[config.mk]
export PLATFORM = asap7
export DESIGN_NAME = fifo_dp_ram_ctrl
export DESIGN_NICKNAME = d
export VERILOG_FILES = /design/src/rtl/fifo_dp_ram_ctrl.sv
export SDC_FILE = /design/constraint.sdc
export NUM_CORES = 1
export LEC_CHECK = 0
export ABC_AREA = 1
export BUFFER_PORTS_ARGS = -buffer_cell BUFx4_ASAP7_75t_R
export CORE_UTILIZATION = 54
export CORNER = BC
export DETAILED_ROUTE_END_ITERATION = 8
export GPL_ROUTABILITY_DRIVEN = 0
export PLACE_DENSITY = 0.81
export SLEW_MARGIN = 20
export SYNTH_ARGS = -nofsm -noshare
export SYNTH_HDL_FRONTEND = slang
export SYNTH_SLANG_ARGS = --single-unit
[constraint.sdc]
# times in ps, capacitances in fF
create_clock -name clk -period 320 [get_ports clk]
set_input_delay 48 -clock clk [delete_from_list [all_inputs] [get_ports clk]]
set_output_delay 48 -clock clk [all_outputs]
set_load 1 [all_outputs]
[src/rtl/fifo_dp_ram_ctrl.sv]
// Synchronous FIFO controller driving an external simple dual-port RAM
// (registered read, one-cycle latency). A 2-entry output buffer (O0/O1)
// makes the head word show-ahead and sustains one push and one pop per clock.
// Optional feature macro: FIFO_WATERMARK_EN adds registered almost_full /
// almost_empty outputs compared against AF_LEVEL / AE_LEVEL.
module fifo_dp_ram_ctrl #(
  parameter int DATA_WIDTH = 8,
  parameter int ADDR_WIDTH = 4,
  parameter int AF_LEVEL   = 14,
  parameter int AE_LEVEL   = 2
) (
  input  logic                  clk,
  input  logic                  rst,
  input  logic                  wr_valid,
  output logic                  wr_ready,
  input  logic [DATA_WIDTH-1:0] wr_data,
  output logic                  rd_valid,
  input  logic                  rd_ready,
  output logic [DATA_WIDTH-1:0] rd_data,
  output logic                  ram_write_enable,
  output logic [ADDR_WIDTH-1:0] ram_write_addr,
  output logic [DATA_WIDTH-1:0] ram_data_in,
  output logic                  ram_read_enable,
  output logic [ADDR_WIDTH-1:0] ram_read_addr,
  input  logic [DATA_WIDTH-1:0] ram_data_out,
  output logic [ADDR_WIDTH+1:0] count,
  output logic                  empty
`ifdef FIFO_WATERMARK_EN
  ,
  output logic                  almost_full,
  output logic                  almost_empty
`endif
);

  // Occupancy of the output buffer: EMPTY, ONE (O0 only), TWO (O0 and O1).
  typedef enum logic [1:0] {
    EMPTY = 2'd0,
    ONE   = 2'd1,
    TWO   = 2'd2
  } occ_e;

  localparam logic [ADDR_WIDTH:0]   DEPTH_C = {1'b1, {ADDR_WIDTH{1'b0}}};
  localparam logic [ADDR_WIDTH-1:0] PTR_ONE = {{(ADDR_WIDTH-1){1'b0}}, 1'b1};

  logic [ADDR_WIDTH-1:0] wr_ptr;
  logic [ADDR_WIDTH-1:0] rd_ptr;
  logic [ADDR_WIDTH:0]   ram_cnt;
  logic [ADDR_WIDTH:0]   ram_cnt_next;
  logic [ADDR_WIDTH+1:0] count_next;

  logic push;
  logic pop;
  logic fetch;

  // vld_p1: a RAM read issued last cycle, its word is on ram_data_out now.
  logic vld_p1;

  occ_e                  occ_p2;
  occ_e                  occ_next;
  logic [DATA_WIDTH-1:0] o0_p2;
  logic [DATA_WIDTH-1:0] o1_p2;
  logic                  o0_from_ram;
  logic                  o0_from_o1;
  logic                  o1_from_ram;

  assign push = wr_valid & wr_ready;
  assign pop  = rd_valid & rd_ready;

  assign rd_valid = (occ_p2 != EMPTY);
  assign rd_data  = o0_p2;

  assign ram_write_enable = push;
  assign ram_write_addr   = wr_ptr;
  assign ram_data_in      = wr_data;
  assign ram_read_addr    = rd_ptr;
  assign ram_read_enable  = fetch;

  // Fetch only while the words already committed to the buffer (held plus
  // in flight, minus the one leaving) leave room for one more.
  assign fetch = (ram_cnt != '0) && (occ_next != TWO);

  assign ram_cnt_next = ram_cnt + {{ADDR_WIDTH{1'b0}}, push}
                                - {{ADDR_WIDTH{1'b0}}, fetch};

  assign count = {1'b0, ram_cnt}
               + {{(ADDR_WIDTH+1){1'b0}}, vld_p1}
               + {{ADDR_WIDTH{1'b0}}, occ_p2};

  assign count_next = {1'b0, ram_cnt_next}
                    + {{(ADDR_WIDTH+1){1'b0}}, fetch}
                    + {{ADDR_WIDTH{1'b0}}, occ_next};

  assign empty = (count == '0);

  // Output-buffer occupancy: next state and O0/O1 load selects.
  always_comb begin
    occ_next    = occ_p2;
    o0_from_ram = 1'b0;
    o0_from_o1  = 1'b0;
    o1_from_ram = 1'b0;
    case (occ_p2)
      EMPTY: begin
        if (vld_p1) begin
          occ_next    = ONE;
          o0_from_ram = 1'b1;
        end
      end
      ONE: begin
        case ({vld_p1, pop})
          2'b10: begin
            occ_next    = TWO;
            o1_from_ram = 1'b1;
          end
          2'b01: occ_next = EMPTY;
          2'b11: o0_from_ram = 1'b1;
          default: ;
        endcase
      end
      TWO: begin
        if (pop) begin
          o0_from_o1 = 1'b1;
          if (vld_p1) begin
            o1_from_ram = 1'b1;
          end else begin
            occ_next = ONE;
          end
        end
      end
      default: occ_next = EMPTY;
    endcase
  end

  // Output-buffer occupancy state register.
  always_ff @(posedge clk) begin
    if (rst) begin
      occ_p2 <= EMPTY;
    end else begin
      occ_p2 <= occ_next;
    end
  end

  // Write/read pointers, RAM word count, registered wr_ready.
  always_ff @(posedge clk) begin
    if (rst) begin
      wr_ptr   <= '0;
      rd_ptr   <= '0;
      ram_cnt  <= '0;
      wr_ready <= 1'b1;
    end else begin
      if (push) begin
        wr_ptr <= wr_ptr + PTR_ONE;
      end
      if (fetch) begin
        rd_ptr <= rd_ptr + PTR_ONE;
      end
      ram_cnt  <= ram_cnt_next;
      wr_ready <= (ram_cnt_next < DEPTH_C);
    end
  end

  // ---- stage p0 -> p1: RAM read issued, word arrives next cycle ----
  // Fetch-in-flight flag; a reset drops any read already issued.
  always_ff @(posedge clk) begin
    if (rst) begin
      vld_p1 <= 1'b0;
    end else begin
      vld_p1 <= fetch;
    end
  end

  // ---- stage p1 -> p2: RAM word captured into the output buffer ----
  // Head slot O0; cleared on reset so no stale word is ever exposed.
  always_ff @(posedge clk) begin
    if (rst) begin
      o0_p2 <= '0;
    end else if (o0_from_ram) begin
      o0_p2 <= ram_data_out;
    end else if (o0_from_o1) begin
      o0_p2 <= o1_p2;
    end
  end

  // Skid slot O1; its contents are only meaningful while occupancy is TWO.
  always_ff @(posedge clk) begin
    if (o1_from_ram) begin
      o1_p2 <= ram_data_out;
    end
  end

`ifdef FIFO_WATERMARK_EN
  localparam logic [ADDR_WIDTH+1:0] AF_C = AF_LEVEL[ADDR_WIDTH+1:0];
  localparam logic [ADDR_WIDTH+1:0] AE_C = AE_LEVEL[ADDR_WIDTH+1:0];

  // Watermarks track count_next so they change on the same edge as count.
  always_ff @(posedge clk) begin
    if (rst) begin
      almost_full  <= 1'b0;
      almost_empty <= 1'b1;
    end else begin
      almost_full  <= (count_next >= AF_C);
      almost_empty <= (count_next <= AE_C);
    end
  end
`else
  logic unused_count_next;
  assign unused_count_next = ^count_next;
`endif

endmodule

==> summary.md, run 1 <==
| Metric | Value |
|---|---|
| Worst Path Class, Setup | register to output pin |
| DRT Pass-1 Iters | 3 |
| Post-synth net total | roughly 250 |
| Detail Placement HPWL | 356 µm |
| Worst EP required | approximately 270 ps |
| Final setup TNS | 0 ps |
| Initial Utilization | 0.552 |
| Ys Warns | 1 |
| Setup-failing EPs final | 0 |
| Clock Sinks | 33 |
| Unrepaired setup endpoints after global routing | false |
| Sequential area share after synthesis | 0.351 |
| Highest Clock Rate | around 3300 MHz |
| Layout area overhead | 16.9% |
| Total Wirelength | between 400 and 500 µm |
| Worst-Margin Slew | 74.9 ps |
| GRT Residual Overflow | 0 |
| Nets | 275 |
| Die area | 83.2 µm² |
| Post-Syn Area | 27.4 µm² |
| FF+latch count, synth | 33 |
| Die height | around 9 µm |
| TritonCTS clock tree | done |
| Status | completed |
| Hold WC Path Type | input pin to register |
| DRT M2 WL | 176 µm |
| Power Dens Cells | between 20000 and 30000 mW/mm² |
| Syn Inst Count | 222 |
| Drt drc | 0 |
| Final min period | 306 ps |
| H-tree depth | 2 |
| Max IR drop VDD | 4.82 mV |
| Clock transition at the registers of the reported paths | 24 ps |
| Cells resized by post-CTS repair | 0 |
| Worst setup SP type | register |
| CP max FO | 5 |
| Pre-CTS WS | 28.2 ps |
| Slew Viols, Final | 0 |
| Drt wl/cell | 1.43 µm |
| Skew final | 3.37 ps |
| CTS Buffer Depth | 2 |
| Worst EP arrival | approximately 260 ps |
| Power Total | 0.859 mW |
| Post-CTS Setup Bufs | 0 |
| Total CTS buffers | 5 |
| Number of distinct library cells after synthesis | 29 |
| Max_cap viols | 0 |
| Leakage | 20.4 nW |
| Final hold vios | 0 |
| Global-route wire length before repair | 750 µm |
| Vias in the first global route | 1735 |
| Std-Cell Rows | 26 |
| Die width | 9.12 µm |
| Total core area | 49.7 µm² |
| Ports | 55 |
| DR vias/cell | 5.85 |
| GRT Total Usage | 0.0683 |
| Largest net degree at the start of global routing | 17 |
| Antenna cells | 0 |
| Synthesized area per cell | 0.123 µm² |
| Skew-Pair Late Insertion Delay | 39 ps |
| Slew margin rel. | 0.766 |
| M4 WL post-DR | around 33 µm |
| DR WL M3 | 203 µm |
| I/O Buffers | 38 |
| Vias | 1784 |
| Antenna-violating nets left | 0 |
| Starting DRT DRC Count | 44 |
| Worst Setup End Kind | output pin |
| CTS root buf | BUFx2 |
| CTS hold repair buffers | 0 |
| Share of cells above drive strength 1 | 0.383 |
| Fin crit share | 0.957 |
| Fin worst setup slack | 13.8 ps |
==> layer usage <==
metal	track usage	share of wire	vias to the layer above
M7	0	0	-
M6	0	0	0
M5	0.0350	0.053	0
M4	0.0244	0.076	47
M3	0.131	0.47	78
M2	0.144	0.40	916
M1	-	-	743
==> sequential cells by signal, summed over array words and instances (netlist names) <==
| name | flops |
|---|---|
| ram_cnt | 5 |
| o1_p2 | 8 |
| ram_read_addr | 4 |
| occ_p2 | 2 |
| wr_ready | 1 |
| ram_write_addr | 4 |
| rd_data | 8 |
| vld_p1 | 1 |
==> cell type report <==
cell class | instances | area [µm²]
multi-input combinational | 129 | 14.1
sequential | 33 | 9.62
clock inverter | 2 | 0.146
inverter | 45 | 2.19
timing repair buffer | 38 | 3.88
fill | 264 | 17.6
tap | 52 | 1.52
clock buffer | 6 | 0.598
==> logic make-up (layout without fill, tap and decap cells) <==
| family | count (synthesis) | count (layout) | share of synthesized area |
|---|---|---|---|
| simple gates | 72 | 72 | 0.271 |
| compound gates | 49 | 49 | 0.191 |
| flops | 33 | 33 | 0.351 |
| xor+xnor | 5 | 5 | 0.0293 |
| buf+inv | 60 | 91 | 0.135 |
| fa+ha+maj | 3 | 3 | 0.0224 |
==> path summary, 6_finish.rpt <==
path	depth (start not counted)	startpoint	endpoint	slack [ps]
worst max-delay path	8	occ_p2[0]$_SDFF_PP0_	count[4]	14
worst min-delay path	2	rst	rd_data[6]$_SDFFE_PP0P_	27
worst max register to register	13	occ_p2[1]$_SDFF_PP0_	wr_ready$_SDFF_PP1_	30
worst min register to register	2	o1_p2[3]$_DFFE_PP_	o1_p2[3]$_DFFE_PP_	46
==> cell usage in the layout (no fill, tap or decap), types with 2 or more instances in the layout <==
cell / instances
AND3x1: 7
NAND3x1: 5
OAI21x1: 6
DFFHQNx1: 33
BUFx2: 5
NOR2x2: 4
AOI21x1: 8
INVx5: 2
FAx1: 3
AND2x4: 4
AO32x1: 7
INVx3: 2
NAND2x2: 4
NAND2x1: 17
AO21x1: 13
XOR2x2: 5
OA21x2: 13
INVx1: 38
NOR2x1: 16
AND2x2: 12
BUFx4: 38
INVx2: 4
==> worst max-delay path, stage by stage (launching register included) <==
cell,delay (ps)
DFFHQNx1,67
INVx4,12
FAx1,18
INVx1,12
FAx1,34
INVx1,15
AND2x2,20
XOR2x2,24
BUFx4,17
==> per-stage QoR <==
stage	std cells	hold slack, ps	area [µm²]	util
floorplan	222	43.8	27.4	-
global placement	297	44.9	31.3	0.630
detailed placement	297	45.0	31.3	0.630
CTS	305	26.6	32.0	0.645
global route	305	25.6	32.0	0.645
finish	305	27.1	32.0	0.645
==> where the power goes <==
group	total, mW	switching [mW]	internal, mW
combinational	0.458	0.216	0.242
sequential	0.299	0.0517	0.247
clock	0.102	0.0569	0.0455
==> synth_stat cells <==
| master | count | share of area |
|---|---|---|
| AND5x1 | 1 | 0.0043 |
| AOI21x1 | 8 | 0.034 |
| OR4x1 | 1 | 0.0037 |
| AOI211x1 | 1 | 0.0064 |
| NOR2x2 | 4 | 0.021 |
| AO21x1 | 13 | 0.042 |
| INVx5 | 2 | 0.0075 |
| BUFx12f | 1 | 0.0096 |
| OA21x2 | 13 | 0.048 |
| AND2x4 | 4 | 0.021 |
| XOR2x2 | 5 | 0.029 |
| FAx1 | 3 | 0.022 |
| INVx1 | 38 | 0.061 |
| BUFx2 | 10 | 0.027 |
| INVx4 | 1 | 0.0032 |
| OAI21x1 | 6 | 0.026 |
| DFFHQNx1 | 33 | 0.35 |
| AND3x1 | 7 | 0.022 |
| INVx2 | 4 | 0.0085 |
| NAND2x2 | 4 | 0.021 |
| AO32x1 | 7 | 0.030 |
| AND3x2 | 1 | 0.0037 |
| NAND3x1 | 5 | 0.029 |
| AND2x2 | 12 | 0.038 |
| NOR2x1 | 16 | 0.051 |
| BUFx4f | 2 | 0.0085 |
| OA22x2 | 1 | 0.0053 |
| NAND2x1 | 17 | 0.054 |
| BUFx6f | 2 | 0.011 |
(Power assumes the default switching activity.)
==> run 2: changes to the inputs <==
Settings changed: RECOVER_POWER from default to 50.
==> summary.md, run 2 (synthesis results as in run 1) <==
| Metric | Value |
|---|---|
| Status | completed |
| DR vias/cell | 5.79 |
| CTS root buf | BUFx2 |
| Antenna cells | 0 |
| Layout area overhead | 16.7% |
| Highest Clock Rate | around 3300 MHz |
| Skew-Pair Late Insertion Delay | 39 ps |
| Drt drc | 0 |
| Worst EP required | 272 ps |
| Drt wl/cell | 1.43 µm |
| Starting DRT DRC Count | 50 |
| Slew margin rel. | 0.776 |
| Setup-failing EPs final | 0 |
| Placed Area | 31.3 µm² |
| Max IR drop VDD | 4.82 mV |
| Die height | about 9.1 µm |
| Final setup TNS | 0 ps |
| Clock Sinks | 33 |
| Pre-CTS WS | 28.2 ps |
| Worst setup SP type | register |
| Total Wirelength | 435 µm |
| Die area | 83.2 µm² |
| Total CTS buffers | 5 |
| Flip-flop and latch area | 9.62 µm² |
| Max_cap viols | 0 |
| Clock transition at the registers of the reported paths | about 24 ps |
| Worst-Margin Slew | slightly above 70 ps |
| Die width | approximately 9 µm |
| Hold WC Path Type | input pin to register |
| Slew Viols, Final | 0 |
| Leakage | 20.3 nW |
| Share of cells above drive strength 1 | 0.379 |
| I/O Buffers | 38 |
| H-tree depth | 2 |
| Total core area | 49.7 µm² |
| Global-route wire length before repair | 750 µm |
| Initial Utilization | 0.552 |
| Unrepaired setup endpoints after global routing | false |
| Worst EP arrival | 256 ps |
| Antenna-violating nets left | 0 |
| Power Total | 0.858 mW |
| CTS hold repair buffers | 0 |
| Slowest stage delay, CP | 67 ps |
| Vias in the first global route | roughly 1700 |
| Cells resized by post-CTS repair | 0 |
| CP max-delay cell | DFFHQNx1 |
| Post-CTS Setup Bufs | 0 |
| Worst Setup End Kind | output pin |
| Largest net degree at the start of global routing | 17 |
| Fin area | 32.0 µm² |
| Fin crit share | 0.950 |
| Final Instance Count excl. Fillers | approximately 310 |
| Detail Placement HPWL | 356 µm |
| Placed insts | 297 |
| Multi-input gate area | 14.0 µm² |
| Critical path, cell by cell | INVx4, FAx1, INVx1, FAx1, INVx1, AND2x2, XOR2x2, BUFx4 |
| Final hold vios | 0 |
| CP bufs+invs | 4 |
| GRT Residual Overflow | 0 |
| CTS Buffer Depth | 2 |
| Vias | 1767 |
| Most frequent cells in the layout | INVx1 (38), BUFx4 (38), DFFHQNx1 (33) |
| Nets | about 280 |
| CP max FO | 5 |
| Final min period | just over 300 ps |
| GRT Total Usage | 0.0683 |
| Fin worst setup slack | 16.0 ps |
| Worst Path Class, Setup | register to output pin |
| # fillers | 265 |
| Skew final | around 3.3 ps |
| Critical path's top delay family | flip-flops |
| TritonCTS clock tree | done |
| Power Dens Cells | 26800 mW/mm² |
| Ports | between 50 and 60 |
| DRT Pass-1 Iters | 3 |
| Std-Cell Rows | 26 |
-- run 2: changes by cell type in the layout (fill, tap and decap cells not counted) --
cell and change:
NOR2x1 +1, NOR2x2 -1
-- run 2: area by class of cell --
class                      count  area share
sequential                    33       0.301
tap                           52      0.0474
multi-input combinational    129       0.438
clock buffer                   6      0.0187
inverter                      45      0.0684
clock inverter                 2     0.00456
timing repair buffer          38       0.121
-- run 2: power by group --
group / internal, mW / total [mW] / switching, mW
sequential: 0.247 / 0.298 / 0.0516
clock: 0.0455 / 0.103 / 0.0571
combinational: 0.242 / 0.457 / 0.215
-- run 2: worst paths after layout --
| kind | from | endpoint | slack [ps] | depth (start not counted) |
|---|---|---|---|---|
| max | occ_p2[0]$_SDFF_PP0_ | count[4] | 16 | 8 |
| min reg2reg | o1_p2[3]$_DFFE_PP_ | o1_p2[3]$_DFFE_PP_ | 46 | 2 |
| min | rst | rd_data[6]$_SDFFE_PP0P_ | 27 | 2 |
| max reg2reg | occ_p2[0]$_SDFF_PP0_ | wr_ready$_SDFF_PP1_ | 33 | 14 |
-- run 2: metrics by stage --
| step | util | hold WS (ps) |
|---|---|---|
| 6_report | 0.644 | 27.0 |
| 3_5_place_dp | 0.630 | 45.0 |
| 5_1_grt | 0.644 | 25.6 |
| 4_1_cts | 0.645 | 26.6 |
| 2_1_floorplan | - | 43.8 |
| 3_3_place_gp | 0.630 | 44.9 |
-- run 2: routing by layer --
metal  track usage  up-vias  wire [µm]
M7               0        -          0
M6               0        0          0
M5          0.0350        0         23
M4          0.0244       47         33
M3           0.131       77        203
M2           0.144      900        174
M1               -      743          -
-- run 2: worst reg2reg max path: stages, from the launching register on --
cell and delay (ps):
DFFHQNx1 67, NOR2x2 23, INVx2 12, OAI21x1 14, AOI21x1 20, NAND2x2 12
NAND2x2 10, AND2x4 16, INVx5 6, FAx1 26, AND3x1 22, AO21x1 13
XOR2x2 24, NOR2x1 9, INVx1 8
==> run 3: changes to the inputs <==
Settings changed: CORE_UTILIZATION 54 to 55, CTS_BUF_LIST from default to BUFx8_ASAP7_75t_R, PLACE_DENSITY 0.81 to 0.82.
==> summary.md, run 3 (synthesis results as in run 1) <==
| Metric | Value |
|---|---|
| Status | completed |
| Final setup TNS | 0 ps |
| Unrepaired setup endpoints after global routing | false |
| Cells resized by post-CTS repair | 0 |
| GRT Total Usage | 0.0732 |
| Initial Utilization | 0.578 |
| Skew-Pair Late Insertion Delay | 36 ps |
| CTS Buffer Depth | 2 |
| Vias | roughly 1800 |
| Clock transition at the registers of the reported paths | approximately 12 ps |
| Worst EP arrival | 248 ps |
| Share of cells above drive strength 1 | 0.379 |
| Antenna-violating nets left | 0 |
| Total Wirelength | 445 µm |
| Fin area | ~32 µm² |
| Placed Area | 31.2 µm² |
| I/O Buffers | 38 |
| Worst Path Class, Setup | register to output pin |
| Total core area | 47.4 µm² |
| Hold WC Path Type | input pin to register |
| TritonCTS clock tree | done |
| Nets | roughly 280 |
| CTS hold repair buffers | 0 |
| Ports | 55 |
| Global-route wire length before repair | 758 µm |
| Power Dens Cells | 27700 mW/mm² |
| DRT M2 WL | 164 µm |
| M4 WL post-DR | 38 µm |
| Critical path, cell by cell | INVx4, FAx1, INVx1, FAx1, INVx1, AND2x2, XOR2x2, BUFx4 |
| CP bufs+invs | 4 |
| GRT Residual Overflow | 0 |
| DR vias/cell | 5.79 |
| R2R cell count | 14 |
| CTS root buf | BUFx8 |
| Critical path's top delay family | flip-flops |
| Std-Cell Rows | 25 |
| DRT Pass-1 Iters | 4 |
| Total CTS buffers | 5 |
| Clock Sinks | 33 |
| Detail Placement HPWL | roughly 360 µm |
| Util after Layout | 0.680 |
| Max IR drop VDD | 5.38 mV |
| Final min period | 296 ps |
| Leakage | 20.7 nW |
| Die area | around 82 µm² |
| Vias in the first global route | 1738 |
| Worst path depth | 8 |
| Layout area overhead | 17.7% |
| Slew Viols, Final | 0 |
| Highest Clock Rate | 3380 MHz |
| Worst-Margin Slew | between 70 and 80 ps |
| Drt wl/cell | 1.47 µm |
| Setup-failing EPs final | 0 |
| H-tree depth | 2 |
| DR WL M3 | ~220 µm |
| Drt drc | 0 |
| Die height | 9.06 µm |
| Worst EP required | 272 ps |
| Die width | 9.06 µm |
| Antenna cells | 0 |
| Post-CTS Setup Bufs | 0 |
| Fin crit share | 0.924 |
| Slowest stage delay, CP | between 60 and 70 ps |
| CP max FO | 5 |
| Largest net degree at the start of global routing | 17 |
| Starting DRT DRC Count | 26 |
| CP max-delay cell | DFFHQNx1 |
| Skew final | 1.76 ps |
| Worst Setup End Kind | output pin |
| Slew margin rel. | 0.761 |
| Hold path depth | 2 |
| Max_cap viols | 0 |
| Most frequent cells in the layout | INVx1 (38), BUFx4 (38), DFFHQNx1 (33) |
| Final hold vios | 0 |
| Worst setup SP type | register |
run 3: power by group:
group,switching [mW],leakage [nW],total [mW],internal [mW]
clock,0.0602,0.892,0.135,0.0745
combinational,0.216,14.6,0.458,0.242
sequential,0.0504,5.16,0.299,0.249
total,0.326,20.7,0.892,0.565
run 3: metal layers:
metal  global-route usage  part of all wire  vias up
M1                      -                 -      743
M4                 0.0352             0.085       44
M7                      0                 0        -
M2                  0.148              0.37      891
M5                 0.0281             0.056        0
M3                  0.145              0.49       75
M6                      0                 0        0
run 3: path summary, 6_finish.rpt:
kind	to	startpoint	slack, ps
worst max-delay path	count[4]	occ_p2[0]$_SDFF_PP0_	24
worst min-delay path	ram_cnt[3]$_SDFF_PP0_	rst	31
worst max register to register	wr_ready$_SDFF_PP1_	occ_p2[0]$_SDFF_PP0_	34
worst min register to register	o1_p2[3]$_DFFE_PP_	o1_p2[3]$_DFFE_PP_	45
run 3: worst reg2reg max path, stage by stage (launching register included):
cell and delay, ps:
DFFHQNx1 63, NOR2x2 23, INVx2 12, OAI21x1 14, AOI21x1 20, NAND2x2 12
NAND2x2 10, AND2x4 16, INVx5 6, FAx1 27, AND3x1 22, AO21x1 13
XOR2x2 24, NOR2x1 9, INVx1 8
run 3: stage by stage:
| stage | power (mW) | instances | setup slack (ps) | hold WS [ps] |
|---|---|---|---|---|
| after floorplan | 0.667 | 222 | 41.1 | 43.8 |
| after detailed placement | 0.764 | 295 | 27.7 | 45.0 |
| after global placement | 0.760 | 295 | 33.6 | 44.6 |
| final | 0.892 | 303 | 24.2 | 30.7 |
| after global routing | 0.921 | 303 | 14.5 | 31.3 |
| after CTS | 0.897 | 303 | 20.9 | 31.0 |
run 3: area by class of cell:
class / count / area [µm²]
clock buffers: 5 / 0.875
clock inverters: 3 / 0.204
fillers: 259 / 15.1
inverters: 45 / 2.19
multi-input cells: 129 / 14.0
flip-flops and latches: 33 / 9.62
well taps: 50 / 1.46
repair buffers: 38 / 3.88
